**config.mk**
```make
export PLATFORM = ihp-sg13g2
export DESIGN_NAME = fetch_queue_flat
export DESIGN_NICKNAME = d
export VERILOG_FILES = /design/src/rtl/fetch_queue_if.sv /design/src/rtl/fetch_queue.sv /design/src/flat_wrapper.sv
export SDC_FILE = /design/constraint.sdc
export NUM_CORES = 1
export LEC_CHECK = 0
export BUFFER_PORTS_ARGS = -buffer_cell sg13g2_buf_2
export CAP_MARGIN = 5
export CORE_ASPECT_RATIO = 0.7
export CORE_UTILIZATION = 40
export DETAILED_ROUTE_END_ITERATION = 16
export PLACE_DENSITY = 0.68
export SLEW_MARGIN = 20
export SYNTH_ARGS = -nofsm -noshare
export SYNTH_HDL_FRONTEND = slang
export SYNTH_SLANG_ARGS = --single-unit
```
**constraint.sdc**
```tcl
create_clock -name clk -period 4.3 [get_ports clk]
set_clock_uncertainty 0.05 [all_clocks]
set_input_delay 0.43 -clock clk [delete_from_list [all_inputs] [get_ports clk]]
set_output_delay 0.43 -clock clk [all_outputs]
set_load 0.1 [all_outputs]
```
**src/rtl/fetch_queue_if.sv**
```systemverilog
// Bus between the instruction prefetch queue, the fetch-side TileLink master and decode.
// master = the queue itself, slave = the bus/decode environment around it.
interface fetch_queue_if #(
   parameter int XLEN = 64
);
   logic            req_valid;
   logic            req_ready;
   logic [XLEN-1:0] req_addr;
   logic            rsp_valid;
   logic [31:0]     rsp_data;
   logic            flush;
   logic [XLEN-1:0] flush_pc;
   logic            out_valid;
   logic            out_ready;
   logic [31:0]     out_inst;
   logic [XLEN-1:0] out_pc;
   logic            out_comp;

   modport master (
      output req_valid, req_addr, out_valid, out_inst, out_pc, out_comp,
      input  req_ready, rsp_valid, rsp_data, flush, flush_pc, out_ready
   );

   modport slave (
      input  req_valid, req_addr, out_valid, out_inst, out_pc, out_comp,
      output req_ready, rsp_valid, rsp_data, flush, flush_pc, out_ready
   );
endinterface

```
**src/rtl/fetch_queue.sv**
```systemverilog
// Instruction prefetch queue: keeps up to DEPTH words requested or buffered, realigns
// 16/32-bit instructions across word boundaries and hands decode one instruction per cycle.
module fetch_queue #(
   parameter int              XLEN     = 64,
   parameter int              DEPTH    = 4,
   parameter logic [XLEN-1:0] RESET_PC = 64'h8000_0000
) (
   input logic         clk,
   input logic         rst_n,
   fetch_queue_if.master bus
);
   localparam int PW = $clog2(DEPTH);
   localparam int CW = PW + 1;
   localparam int SW = CW + 1;

   logic [31:0]     mem_q [DEPTH];
   logic [CW-1:0]   rdPtr_q, rdPtr_d, wrPtr_q, wrPtr_d;
   logic [CW-1:0]   count_q, count_d;
   logic [CW-1:0]   outstanding_q, outstanding_d;
   logic [CW-1:0]   discard_q, discard_d;
   logic [XLEN-1:0] fetchAddr_q, fetchAddr_d;
   logic [XLEN-1:0] headPc_q, headPc_d;
   logic            headOff_q, headOff_d;
   logic            active_q;

   logic [PW-1:0]   rdIdx, nextIdx;
   logic [31:0]     headWord;
   logic [15:0]     nextHalf, hw0;
   logic            isComp, instReady, outValid;
   logic [31:0]     rawInst;
   logic [SW-1:0]   inFlight;
   logic            reqValid, reqFire, rspFire, rspDrop, push, pop, retire;

   assign rdIdx    = rdPtr_q[PW-1:0];
   assign nextIdx  = rdIdx + PW'(1);
   assign headWord = mem_q[rdIdx];
   assign nextHalf = mem_q[nextIdx][15:0];
   assign hw0      = headOff_q ? headWord[31:16] : headWord[15:0];
   assign isComp   = (hw0[1:0] != 2'b11);

   // A 32-bit instruction starting in the upper half needs the following word too.
   assign instReady = isComp ? (count_q != '0)
                    : (headOff_q ? (count_q >= CW'(2)) : (count_q != '0));
   assign outValid  = instReady && !bus.flush;
   assign rawInst   = isComp ? {16'h0, hw0}
                    : (headOff_q ? {nextHalf, headWord[31:16]} : headWord);

   assign bus.out_valid = outValid;
   assign bus.out_inst  = outValid ? rawInst : 32'h0;
   assign bus.out_comp  = outValid && isComp;
   assign bus.out_pc    = headPc_q;

   // Buffered words plus in-flight requests never exceed DEPTH, so responses always fit.
   assign inFlight      = {1'b0, count_q} + {1'b0, outstanding_q};
   assign reqValid      = active_q && !bus.flush && (inFlight < SW'(DEPTH));
   assign bus.req_valid = reqValid;
   assign bus.req_addr  = fetchAddr_q;

   assign reqFire = reqValid && bus.req_ready;
   assign rspFire = bus.rsp_valid && (outstanding_q != '0);
   assign rspDrop = rspFire && (discard_q != '0);
   assign push    = rspFire && (discard_q == '0) && !bus.flush;
   assign pop     = outValid && bus.out_ready;
   assign retire  = pop && (headOff_q || !isComp);

   // Next-state for pointers, counters and PC tracking; a redirect overrides everything.
   always_comb begin
      rdPtr_d       = rdPtr_q;
      wrPtr_d       = wrPtr_q;
      count_d       = count_q;
      outstanding_d = outstanding_q;
      discard_d     = discard_q;
      fetchAddr_d   = fetchAddr_q;
      headPc_d      = headPc_q;
      headOff_d     = headOff_q;
      if (bus.flush) begin
         rdPtr_d       = wrPtr_q;
         count_d       = '0;
         outstanding_d = outstanding_q - (rspFire ? CW'(1) : CW'(0));
         discard_d     = outstanding_q - (rspFire ? CW'(1) : CW'(0));
         fetchAddr_d   = {bus.flush_pc[XLEN-1:2], 2'b00};
         headPc_d      = bus.flush_pc;
         headOff_d     = bus.flush_pc[1];
      end else begin
         if (push) wrPtr_d = wrPtr_q + CW'(1);
         if (retire) rdPtr_d = rdPtr_q + CW'(1);
         if (push && !retire) count_d = count_q + CW'(1);
         else if (!push && retire) count_d = count_q - CW'(1);
         if (reqFire && !rspFire) outstanding_d = outstanding_q + CW'(1);
         else if (!reqFire && rspFire) outstanding_d = outstanding_q - CW'(1);
         if (rspDrop) discard_d = discard_q - CW'(1);
         if (reqFire) fetchAddr_d = fetchAddr_q + XLEN'(4);
         if (pop) begin
            headPc_d = headPc_q + (isComp ? XLEN'(2) : XLEN'(4));
            if (isComp) headOff_d = !headOff_q;
         end
      end
   end

   always_ff @(posedge clk or negedge rst_n) begin
      if (!rst_n) begin
         rdPtr_q       <= '0;
         wrPtr_q       <= '0;
         count_q       <= '0;
         outstanding_q <= '0;
         discard_q     <= '0;
         fetchAddr_q   <= {RESET_PC[XLEN-1:2], 2'b00};
         headPc_q      <= RESET_PC;
         headOff_q     <= RESET_PC[1];
         active_q      <= 1'b0;
      end else begin
         rdPtr_q       <= rdPtr_d;
         wrPtr_q       <= wrPtr_d;
         count_q       <= count_d;
         outstanding_q <= outstanding_d;
         discard_q     <= discard_d;
         fetchAddr_q   <= fetchAddr_d;
         headPc_q      <= headPc_d;
         headOff_q     <= headOff_d;
         active_q      <= 1'b1;
      end
   end

   // Word storage needs no reset: nothing is visible until count says so.
   always_ff @(posedge clk) begin
      if (push) mem_q[wrPtr_q[PW-1:0]] <= bus.rsp_data;
   end
endmodule

```
**src/flat_wrapper.sv**
```systemverilog
// flat-port wrapper written by rule: the top's interface ports become plain ports
module fetch_queue_flat 
#(
   parameter int              XLEN     = 64,
   parameter int              DEPTH    = 4,
   parameter logic [XLEN-1:0] RESET_PC = 64'h8000_0000
)
  (clk, rst_n, bus_req_valid, bus_req_addr, bus_out_valid, bus_out_inst, bus_out_pc, bus_out_comp, bus_req_ready, bus_rsp_valid, bus_rsp_data, bus_flush, bus_flush_pc, bus_out_ready);
  fetch_queue_if #(.XLEN(XLEN)) bus_i ();
  input logic clk;
  input logic rst_n;
  output wire logic [$bits(bus_i.req_valid)-1:0] bus_req_valid;
  output wire logic [$bits(bus_i.req_addr)-1:0] bus_req_addr;
  output wire logic [$bits(bus_i.out_valid)-1:0] bus_out_valid;
  output wire logic [$bits(bus_i.out_inst)-1:0] bus_out_inst;
  output wire logic [$bits(bus_i.out_pc)-1:0] bus_out_pc;
  output wire logic [$bits(bus_i.out_comp)-1:0] bus_out_comp;
  input wire logic [$bits(bus_i.req_ready)-1:0] bus_req_ready;
  input wire logic [$bits(bus_i.rsp_valid)-1:0] bus_rsp_valid;
  input wire logic [$bits(bus_i.rsp_data)-1:0] bus_rsp_data;
  input wire logic [$bits(bus_i.flush)-1:0] bus_flush;
  input wire logic [$bits(bus_i.flush_pc)-1:0] bus_flush_pc;
  input wire logic [$bits(bus_i.out_ready)-1:0] bus_out_ready;
  assign bus_req_valid = bus_i.req_valid;
  assign bus_req_addr = bus_i.req_addr;
  assign bus_out_valid = bus_i.out_valid;
  assign bus_out_inst = bus_i.out_inst;
  assign bus_out_pc = bus_i.out_pc;
  assign bus_out_comp = bus_i.out_comp;
  assign bus_i.req_ready = bus_req_ready;
  assign bus_i.rsp_valid = bus_rsp_valid;
  assign bus_i.rsp_data = bus_rsp_data;
  assign bus_i.flush = bus_flush;
  assign bus_i.flush_pc = bus_flush_pc;
  assign bus_i.out_ready = bus_out_ready;
  fetch_queue #(.XLEN(XLEN), .DEPTH(DEPTH), .RESET_PC(RESET_PC)) u_core (.clk(clk), .rst_n(rst_n), .bus(bus_i));
endmodule
```
==> flow_metrics.py, run 1 <==
metrics = {
    "clock_network": {
        "cts_tree": "done",
        "cts_buffer_depth": 3,
        "cts.sinks": 269,
        "clock_latency_ns": 0.27,
        "clock-root-buffer": "buf_16",
        "hold_buffers": 0,
        "cts_inserted_buffers": 43,
        "post-cts-setup-buffers": 0,
        "ctsResizeCount": 0,
        "cts.clk_slew.worst_paths_ns": 0.02,
        "cts_htree_levels": 3,
    },
    "worst_setup_path": {
        "critPathLaunchType": "flip-flop",
        "rr_worst_depth": 8,
        "rrSetupSlack_ns": 1.51,
        "r2r_end": "u_core.bus.out_pc[63]",
        "path_max_fanout": 7,
        "worst_r2r_startpoint": "u_core.rdPtr_q[0]",
        "cp.required_ns": 3.82,
        "worstSetupPathType": "flip-flop to output pin",
        "end_kind": "output pin",
        "crit_arrival_ns": 2.48,
    },
    "run": {
        "cap_violations": 0,
    },
    "placed_design": {
        "dpl.hpwl_um": 54000,
        "routabilityCongestion": 0.536,
        "io_buffers": 262,
        "placed_cell_area_um2": 31000,
        "dp_cells": 1921,
    },
    "layout": {
        "antenna_cells": 0,
        "drive_gt1_frac": 0.166,
        "fin_cells": 1971,
        "area_growth_pct": 16.5,
        "layout_commonest_cell": "dfrbpq_1",
        "fill_cells": 4003,
        "most-common-layout-cells": "dfrbpq_1 (269), buf_2 (263), nand2_1 (192), mux2_1 (161), buf_1 (144)",
        "postLayoutCellArea_um2": 33300,
        "layout.nets": 2068,
    },
    "floorplanning": {
        "design.core.area_um2": 69900,
        "die-area_um2": 91600,
        "rows": 58,
        "die_h_um": 259,
        "start_util": 0.409,
        "die_w_um": 354,
        "top_level_ports": 265,
        "tapCellCount": 0,
    },
    "status": {
        "status": "completed",
    },
    "sta": {
        "rsz0062_at_grt": "false",
        "holdWs_ns": 0.264,
        "drv_fanout": 0,
        "hold_viol": 0,
        "tns_ns": 0,
        "fmax_ghz": 0.338,
        "fin_crit_ns": 2.96,
        "slew_violations": 0,
        "finalCritPeriodShare": 0.687,
        "setup_violations": 0,
        "worst_pin_slew_ns": 0.655,
        "max_slew_margin": 0.739,
    },
    "logic_synthesis": {
        "synth.avg_cell_area_um2": 18.2,
        "yosysSeqAreaShare": 0.461,
        "yosysWarnings": 1,
        "synth_cell_types": 37,
        "syn_inst": 1572,
        "netlist_area_um2": 28600,
        "ys_ff_latch": 269,
    },
    "route": {
        "via_count": 12900,
        "wl_metal3_um": 32400,
        "drtAntennaViolNets": 0,
        "wirelength_metal2_um": 33100,
        "wl_um": 67500,
        "routed.top_layer": "Metal5",
        "wl_per_cell_um": 34.2,
        "metal4WireLength_um": 1900,
        "drc": 0,
        "first_pass_iters": 4,
        "drtIter0Drc": 715,
        "avgViaCountPerCell": 6.55,
    },
    "grt": {
        "grt_pass1_vias": 13300,
        "grt_pass1_wl_um": 100000,
        "grt_start_max_net_pins": 9,
        "grt_usage": 0.0940,
        "antenna_found_initial": 0,
        "grt-ovfl-total": 0,
    },
    "min_path": {
        "hold_start": "u_core.bus.out_pc[0]",
        "min_path_type": "flip-flop to flip-flop",
        "min_to": "u_core.bus.out_pc[0]",
        "min_path_cells": 1,
    },
    "pwr": {
        "p_leak_nw": 2490,
        "power_w": 0.00973,
        "ir_worst_vdd_mv": 5.60,
        "power_density_nw_per_um2": 292,
    },
}
-- per-layer routing --
layer	GRT usage	vias up
Metal3	0.163	335
Metal5	0.000445	-
Metal1	-	6445
Metal2	0.216	6133
Metal4	0.000901	6
-- cell families (layout without fill, tap and decap cells) --
group / count (synthesis) / count (layout) / synth area share
and+or+nand+nor: 613 / 613 / 0.201
DFF: 269 / 269 / 0.461
buffers and inverters: 229 / 499 / 0.0744
muxes: 209 / 209 / 0.166
AOI/OAI and AO/OA: 188 / 188 / 0.0650
xor gates and xnor gates: 62 / 62 / 0.0315
other: 2 / 131 / 0.000508
-- state kept, by name, summed over array words and instances (netlist names) --
name and cells:
u_core.bus.out_pc 64, u_core.headOff_q 1, u_core.outstanding_q 3, u_core.mem_q 128
u_core.active_q 1, u_core.rdPtr_q 2, u_core.count_q 3, u_core.bus.req_addr 62
u_core.wrPtr_q 2, u_core.discard_q 3
-- critical path, stage by stage (launching register included) --
cell	delay, ns
dfrbpq_1	0.31
buf_1	0.25
buf_1	0.29
buf_1	0.30
buf_1	0.35
mux4_1	0.29
nand2_1	0.07
a21oi_1	0.09
buf_2	0.24
-- synthesized netlist by cell type --
cell type,instances,area share
or4_1,5,0.0025
nor3_1,20,0.0064
and2_1,41,0.013
tiehi,1,0.00025
nor2b_1,18,0.0057
tielo,1,0.00025
inv_1,42,0.0080
mux4_1,48,0.064
nor3_2,4,0.0023
nor2_1,41,0.010
buf_4,30,0.015
a22oi_1,16,0.0061
nand3b_1,18,0.0080
buf_2,73,0.023
mux2_1,161,0.10
buf_8,7,0.0058
xor2_1,33,0.017
or2_1,14,0.0044
nor4_1,14,0.0053
a21o_1,23,0.010
and3_1,17,0.0076
nand4_1,79,0.030
or3_1,8,0.0036
buf_16,2,0.0032
a221oi_1,7,0.0036
and4_1,23,0.012
a21oi_1,60,0.019
buf_1,75,0.019
nand2b_1,16,0.0051
dfrbpq_1,269,0.46
nor2_2,2,0.00076
o21ai_1,82,0.026
nand2_2,2,0.00076
xnor2_1,29,0.015
nand3_1,92,0.029
nand2_1,192,0.049
nor4_2,7,0.0053
-- cell type report --
| cell class | count | area, um2 | area share |
|---|---|---|---|
| clock buffers | 50 | 2250 | 0.0675 |
| flip-flops and latches | 269 | 13200 | 0.396 |
| tie cells | 131 | 951 | 0.0286 |
| repair buffers | 407 | 3430 | 0.103 |
| multi-input cells | 1072 | 13200 | 0.398 |
| inverters | 42 | 229 | 0.00687 |
-- metrics by stage --
step | setup slack [ns] | utilization
after CTS | 1.32 | 0.476
after global routing | 1.16 | 0.476
after floorplan | 2.05 | -
after detailed placement | 1.49 | 0.444
final | 1.34 | 0.476
after global placement | 1.58 | 0.444
-- power by group --
part / internal [W] / total [W] / switching, W
Clock: 0.00167 / 0.00249 / 0.000816
Combinational: 0.00110 / 0.00242 / 0.00132
Sequential: 0.00438 / 0.00481 / 0.000429
-- how the worst max path moves through the flow --
stage	start	to	slack, ns	depth (start not counted)
2_1_floorplan	u_core.rdPtr_q[0]	bus_out_inst[21]	2.05	11
3_3_place_gp	u_core.rdPtr_q[0]	u_core.bus.out_pc[63]	1.58	8
3_5_place_dp	u_core.rdPtr_q[0]	u_core.bus.out_pc[63]	1.49	8
4_1_cts	u_core.rdPtr_q[0]	bus_out_inst[27]	1.32	8
5_1_grt	u_core.rdPtr_q[0]	bus_out_inst[27]	1.16	8
6_report	u_core.rdPtr_q[0]	bus_out_inst[27]	1.34	8
(Power assumes the default switching activity.)
==> run 2, diff against run 1 <==
--- a/config.mk
+++ b/config.mk
@@ -10,7 +10,7 @@
 export CORE_ASPECT_RATIO = 0.7
 export CORE_UTILIZATION = 40
 export DETAILED_ROUTE_END_ITERATION = 16
-export PLACE_DENSITY = 0.68
+export PLACE_DENSITY = 0.7
 export SLEW_MARGIN = 20
 export SYNTH_ARGS = -nofsm -noshare
 export SYNTH_HDL_FRONTEND = slang
==> constraint.sdc (replaced) <==
create_clock -name clk -period 2.7 [get_ports clk]
set_clock_uncertainty 0.05 [all_clocks]
set_input_delay 0.27 -clock clk [delete_from_list [all_inputs] [get_ports clk]]
set_output_delay 0.27 -clock clk [all_outputs]
set_load 0.1 [all_outputs]
==> run 2 against run 1 <==
Count of clock-buffer cells in the layout unchanged. Global-route usage barely moved. Sequential share of layout area down 0.71 points. Clock power grew 59%. Die area unchanged. Utilization rose by 0.88 points. Worst setup slack worse by 1.2 ns. Via count up 0.78%. Largest cell class unchanged. Sequential power up 59%. Cell count is 0.91% higher.
==> flow_metrics.py, run 2 (synthesis results as in run 1) <==
metrics = {
    "status": {
        "status": "completed",
    },
    "clock_network": {
        "cts.clk_slew.worst_paths_ns": 0.02,
        "cts_tree": "done",
        "clock-root-buffer": "buf_16",
        "hold_buffers": 0,
        "cts.sinks": 269,
        "cts_htree_levels": 3,
        "cts_inserted_buffers": 43,
        "clock_latency_ns": 0.27,
        "cts_buffer_depth": 3,
    },
    "placed_design": {
        "dp_cells": 1939,
        "routabilityCongestion": 0.547,
        "dpl.hpwl_um": 53800,
        "io_buffers": 262,
    },
    "grt": {
        "grt_pass1_wl_um": 99600,
        "grt_pass1_vias": 13200,
        "grt_usage": 0.0936,
        "grt_start_max_net_pins": 9,
        "grt-ovfl-total": 0,
        "antenna_found_initial": 0,
    },
    "layout": {
        "layout.nets": 2086,
        "area_growth_pct": 18.6,
        "drive_gt1_frac": 0.167,
        "layout_commonest_cell": "dfrbpq_1",
        "fin_cells": 1989,
        "antenna_cells": 0,
        "most-common-layout-cells": "dfrbpq_1 (269), buf_2 (255), nand2_1 (192), mux2_1 (161), buf_1 (157)",
        "fill_cells": 3901,
        "largest_reg_flops": 128,
    },
    "sta": {
        "max_slew_margin": 0.764,
        "holdWs_ns": 0.139,
        "worst_pin_slew_ns": 0.591,
        "slew_violations": 0,
        "fmax_ghz": 0.396,
        "fin_crit_ns": 2.52,
        "drv_fanout": 0,
        "rsz0062_at_grt": "false",
        "tns_ns": 0,
        "setup_violations": 0,
        "hold_viol": 0,
        "finalCritPeriodShare": 0.934,
    },
    "worst_setup_path": {
        "r2r_end": "u_core.bus.out_pc[15]",
        "path_cells": "mux4_1 -> nand3_1 -> a21oi_1 -> or2_1 -> nand2b_1 -> buf_1 -> buf_1 -> a21oi_1 -> buf_16",
        "rr_worst_depth": 9,
        "crit_arrival_ns": 2.20,
        "critPathLaunchType": "flip-flop",
        "cp.required_ns": 2.38,
        "worstSetupPathType": "flip-flop to output pin",
        "rrSetupSlack_ns": 0.50,
        "slowest_stage": "mux4_1",
        "end_kind": "output pin",
        "cpPeakStageDelay_ns": 0.38,
        "worst_r2r_startpoint": "u_core.rdPtr_q[0]",
        "path_max_fanout": 8,
    },
    "route": {
        "wl_um": 67300,
        "wl_metal3_um": 31900,
        "wl_per_cell_um": 33.8,
        "drtAntennaViolNets": 0,
        "drc": 0,
        "via_count": 13000,
        "first_pass_iters": 4,
        "routed.top_layer": "Metal4",
        "drtIter0Drc": 787,
        "wirelength_metal2_um": 32900,
        "avgViaCountPerCell": 6.55,
        "metal4WireLength_um": 2520,
    },
    "floorplanning": {
        "top_level_ports": 265,
        "die_h_um": 259,
        "die-area_um2": 91600,
        "die_w_um": 354,
        "rows": 58,
        "design.core.area_um2": 69900,
        "start_util": 0.409,
        "tapCellCount": 0,
    },
    "pwr": {
        "ir_worst_vdd_mv": 7.31,
        "power_switching_share": 0.261,
        "switchingPower_w": 0.00403,
        "clkPwrFrac": 0.256,
        "power_density_nw_per_um2": 456,
        "p_leak_nw": 2480,
        "p_int_w": 0.0114,
        "power_w": 0.0154,
        "power_frac_seq": 0.495,
        "comb_power_share": 0.249,
    },
    "min_path": {
        "min_path_type": "primary input to flip-flop",
        "min_path_cells": 3,
        "min_to": "u_core.bus.out_pc[2]",
        "hold_start": "bus_flush_pc[2]",
    },
    "run": {
        "cap_violations": 0,
    },
}
==> run 2: cell type report <==
cell class,instances,area [um2],area share
inverter,42,229,0.00675
multi-input combinational,1072,13200,0.391
tie,131,951,0.0281
clock buffer,50,2250,0.0663
sequential,269,13200,0.389
timing repair buffer,425,4040,0.119
==> run 2: per-stage QoR <==
stage / utilization / instance area, um2 / setup slack, ns
6_report: 0.485 / 33900 / 0.177
5_1_grt: 0.485 / 33900 / 0.00746
4_1_cts: 0.485 / 33900 / 0.105
3_5_place_dp: 0.453 / 31600 / 0.396
3_3_place_gp: 0.453 / 31600 / 0.497
2_1_floorplan: - / 29500 / 0.611
==> run 2: worst max-delay path by stage <==
stage | startpoint | endpoint | slack (ns) | depth (start not counted)
after floorplan | u_core.rdPtr_q[0] | bus_out_inst[21] | 0.61 | 11
after global placement | u_core.rdPtr_q[1] | bus_out_inst[30] | 0.50 | 8
after detailed placement | u_core.rdPtr_q[1] | bus_out_inst[28] | 0.40 | 8
after CTS | u_core.rdPtr_q[1] | bus_out_inst[28] | 0.10 | 8
after global routing | u_core.rdPtr_q[0] | bus_out_inst[24] | 0.007 | 9
final | u_core.rdPtr_q[0] | bus_out_inst[24] | 0.18 | 9
==> run 2: power by group through the flow <==
stage,clock network [W],logic [W],registers [W]
floorplan,0,0.00259,0.00805
global placement,0,0.00379,0.00765
detailed placement,0,0.00383,0.00769
CTS,0.00397,0.00387,0.00765
global route,0.00412,0.00411,0.00776
finish,0.00395,0.00385,0.00765
==> run 2: metal layers <==
metal / track usage / vias up
Metal1: - / 6516
Metal2: 0.217 / 6102
Metal3: 0.161 / 402
Metal4: 0.00247 / 0
Metal5: 0 / -
==> run 2: repair_timing <==
| item | CTS | global route |
|---|---|---|
| gates resized for setup | 0 | 1 |
| setup buffers | 0 | 0 |
| endpoints found under the setup margin | 0 | 2 |
==> run 2: critical path: cells and delay by family (launching register included) <==
kind            cells  cell delay (ns)
mux                 1             0.38
flops               1             0.33
simple gates        3             0.51
buf+inv             3             0.45
compound gates      2             0.27
==> run 3, diff against run 2 <==
--- a/config.mk
+++ b/config.mk
@@ -5,10 +5,12 @@
 export SDC_FILE = /design/constraint.sdc
 export NUM_CORES = 1
 export LEC_CHECK = 0
+export ABC_AREA = 1
 export BUFFER_PORTS_ARGS = -buffer_cell sg13g2_buf_2
 export CAP_MARGIN = 5
 export CORE_ASPECT_RATIO = 0.7
 export CORE_UTILIZATION = 40
+export CTS_BUF_LIST = sg13g2_buf_8 sg13g2_buf_16
 export DETAILED_ROUTE_END_ITERATION = 16
 export PLACE_DENSITY = 0.7
 export SLEW_MARGIN = 20
==> constraint.sdc (replaced) <==
create_clock -name clk -period 2.3 [get_ports clk]
set_clock_uncertainty 0.05 [all_clocks]
set_input_delay 0.23 -clock clk [delete_from_list [all_inputs] [get_ports clk]]
set_output_delay 0.23 -clock clk [all_outputs]
set_load 0.1 [all_outputs]
==> run 3 against run 2 <==
The run now ends with setup timing unresolved. Cell count increased by 37%. Clock power increased by 18%. Non-clock buffer count increased by 240. Largest cell class is now flip-flops and latches. Wire length increased by 23%. Critical endpoint is now u_core.bus.req_addr[56]. Sequential share of layout area decreased by 3.8 points. Sequential power increased by 19%. First-iteration DRC count increased by 72%. Sequential cell count unchanged. Combinational power increased by 83%. Hold slack got worse by 0.025 ns. Final area increased by 11%. Power increased by 35%.
==> flow_metrics.py, run 3 <==
metrics = {
    "logic_synthesis": {
        "yosysSeqAreaShare": 0.464,
        "yosysWarnings": 1,
        "netlist_area_um2": 28400,
        "synthTopCellsByArea": "dfrbpq_1 (46%), o21ai_1 (10%), nand2_1 (9.4%)",
        "synth_area_leader_cell": "dfrbpq_1",
        "synth_top_area_share": 0.464,
        "yosysMostFrequentCell": "nand2_1",
        "syn_inst": 2052,
        "synthTopCellsByCount": "nand2_1 (369), o21ai_1 (327), dfrbpq_1 (269)",
        "synth.avg_cell_area_um2": 13.8,
        "ys_ff_latch": 269,
        "ys.flop_type": "dfrbpq_1",
        "synth_cell_types": 36,
    },
    "route": {
        "via_count": 17100,
        "drtIter0Drc": 1350,
        "wl_per_cell_um": 30.2,
        "first_pass_iters": 7,
        "drc": 0,
        "wl_um": 82500,
        "avgViaCountPerCell": 6.24,
        "drtAntennaViolNets": 0,
    },
    "clock_network": {
        "cts_tree": "done",
        "cts_htree_levels": 3,
        "clock-root-buffer": "buf_16",
        "cts.sinks": 269,
        "cts.clk_slew.worst_paths_ns": 0.03,
        "cts_buffer_depth": 3,
        "clock_latency_ns": 0.27,
        "hold_buffers": 0,
        "cts_inserted_buffers": 43,
    },
    "placed_design": {
        "post-place-ws_ns": -0.261,
        "io_buffers": 262,
        "dpl.hpwl_um": 64500,
        "placed_cell_area_um2": 33900,
        "routabilityCongestion": 0.577,
        "dp_cells": 2568,
    },
    "worst_setup_path": {
        "cpPeakStageDelay_ns": 0.19,
        "path_cells": "nand2_2 -> nor3_2 -> nand4_1 -> buf_4 -> nor3_2 -> nand4_1 -> buf_2 -> nor3_2 -> buf_1 -> and2_1 -> nand2b_2 -> nor2_2 -> nand2_2 -> nor2_2 -> nand3_1 -> nor2_2 -> nand4_1 -> buf_4 -> nand3b_1 -> buf_1 -> o21ai_1 -> o21ai_1",
        "worstSetupPathType": "flip-flop to flip-flop",
        "slowest_stage": "dfrbpq_2",
        "crit_buf_inv": 5,
        "worst_r2r_startpoint": "u_core.bus.req_addr[3]",
        "crit_arrival_ns": 2.68,
        "critical-path-top-delay-family": "simple AND/OR/NAND/NOR gates",
        "cp.required_ns": 2.39,
        "critPathLaunchType": "flip-flop",
        "rrSetupSlack_ns": -0.29,
        "path_max_fanout": 2,
        "r2r_end": "u_core.bus.req_addr[56]",
        "end_kind": "flip-flop",
        "rr_worst_depth": 22,
    },
    "layout": {
        "layout.nets": 2830,
        "postLayoutCellArea_um2": 37600,
        "layout_commonest_cell": "nand2_1",
        "fin_cells": 2733,
        "drive_gt1_frac": 0.207,
        "most-common-layout-cells": "nand2_1 (334), o21ai_1 (327), buf_1 (312), buf_2 (286), dfrbpq_1 (263)",
        "largest_reg_flops": 128,
        "area_growth_pct": 32.5,
        "antenna_cells": 0,
    },
    "pwr": {
        "ir_worst_vdd_mv": 12.4,
        "switchingPower_w": 0.00707,
        "power_density_nw_per_um2": 553,
        "comb_power_share": 0.338,
        "clkPwrFrac": 0.225,
        "p_leak_nw": 2260,
        "power_switching_share": 0.340,
        "p_int_w": 0.0137,
        "power_frac_seq": 0.437,
    },
    "run": {
        "cap_violations": 0,
    },
    "grt": {
        "grt_pass1_vias": 16700,
        "grt-ovfl-total": 0,
        "grt_pass1_wl_um": 121000,
        "grt_start_max_net_pins": 9,
        "antenna_found_initial": 0,
        "grt_usage": 0.113,
    },
    "sta": {
        "finalCritPeriodShare": 1.13,
        "fmax_ghz": 0.386,
        "layout_setup_ws_ns": -0.292,
        "fin_crit_ns": 2.59,
        "tns_ns": -8.40,
        "max_slew_margin": 0.851,
        "worst_pin_slew_ns": 0.373,
        "setup_violations": 46,
        "drv_fanout": 0,
        "hold_viol": 0,
        "slew_violations": 0,
        "rsz0062_at_grt": "true",
    },
    "floorplanning": {
        "top_level_ports": 265,
        "start_util": 0.408,
        "design.core.area_um2": 69700,
        "tapCellCount": 0,
        "rows": 58,
        "die-area_um2": 91200,
        "die_h_um": 258,
        "die_w_um": 353,
    },
    "min_path": {
        "hold_start": "bus_flush_pc[11]",
        "min_to": "u_core.bus.out_pc[11]",
        "min_path_cells": 3,
        "min_path_type": "primary input to flip-flop",
    },
    "status": {
        "violations": "setup timing",
        "status": "finished with violations",
    },
}
-- run 3: repair_timing --
action                     4_1_cts  5_1_grt
setup buffers                   76       59
gates resized for setup         59      107
pin swaps                       25       56
setup endpoints to repair       72      122
-- run 3: worst reg2reg max path, delay by kind of cell, from the launching register on --
family,cells,stage delay (ns)
flip-flops,1,0.19
AND/OR/NAND/NOR,15,1.55
AO/OA/AOI/OAI,2,0.12
buffers and inverters,5,0.57
-- run 3: worst max-delay path by stage --
stage / from / to / slack (ns) / depth (start not counted)
floorplan: u_core.bus.req_addr[2] / u_core.bus.req_addr[57] / -0.38 / 21
global placement: u_core.bus.req_addr[3] / u_core.bus.req_addr[61] / -0.11 / 20
detailed placement: u_core.bus.req_addr[3] / u_core.bus.req_addr[60] / -0.26 / 20
CTS: u_core.bus.req_addr[2] / u_core.bus.req_addr[59] / -0.20 / 20
global route: u_core.rdPtr_q[0] / u_core.bus.out_pc[53] / -0.44 / 24
finish: u_core.bus.req_addr[3] / u_core.bus.req_addr[56] / -0.29 / 22
-- run 3: power groups by stage --
| stage | clock network (W) | registers, W | logic (W) |
|---|---|---|---|
| 6_report | 0.00467 | 0.00910 | 0.00703 |
| 5_1_grt | 0.00486 | 0.00922 | 0.00755 |
| 4_1_cts | 0.00468 | 0.00908 | 0.00678 |
| 3_5_place_dp | 0 | 0.00912 | 0.00654 |
| 3_3_place_gp | 0 | 0.00908 | 0.00641 |
| 2_1_floorplan | 0 | 0.0101 | 0.00332 |
-- run 3: metrics by stage --
stage / hold WS, ns / utilization / total power (W)
6_report: 0.114 / 0.540 / 0.0208
3_3_place_gp: 0.227 / 0.486 / 0.0155
3_5_place_dp: 0.231 / 0.486 / 0.0157
2_1_floorplan: 0.217 / - / 0.0135
4_1_cts: 0.0754 / 0.529 / 0.0205
5_1_grt: 0.0749 / 0.540 / 0.0216
-- run 3: cells by family after synthesis --
| kind of cell | after synthesis | synth area share |
|---|---|---|
| and+or+nand+nor | 766 | 0.222 |
| DFF | 269 | 0.464 |
| xor gates and xnor gates | 29 | 0.0148 |
| other | 2 | 0.000511 |
| AOI/OAI and AO/OA | 581 | 0.197 |
| muxes | 1 | 0.000639 |
| buffers and inverters | 404 | 0.101 |
-- run 3: final cells by class --
cell class	instances	area, um2
fill	3901	32000
multi-input combinational	1377	12800
inverter	241	1420
tie	131	951
sequential	269	13200
clock buffer	50	2250
timing repair buffer	665	7030
-- run 3: routing by layer --
metal   global-route usage  routed length, um
Metal4             0.00746               5290
Metal5             0.00108                452
Metal2               0.263              39500
Metal3               0.189              37200
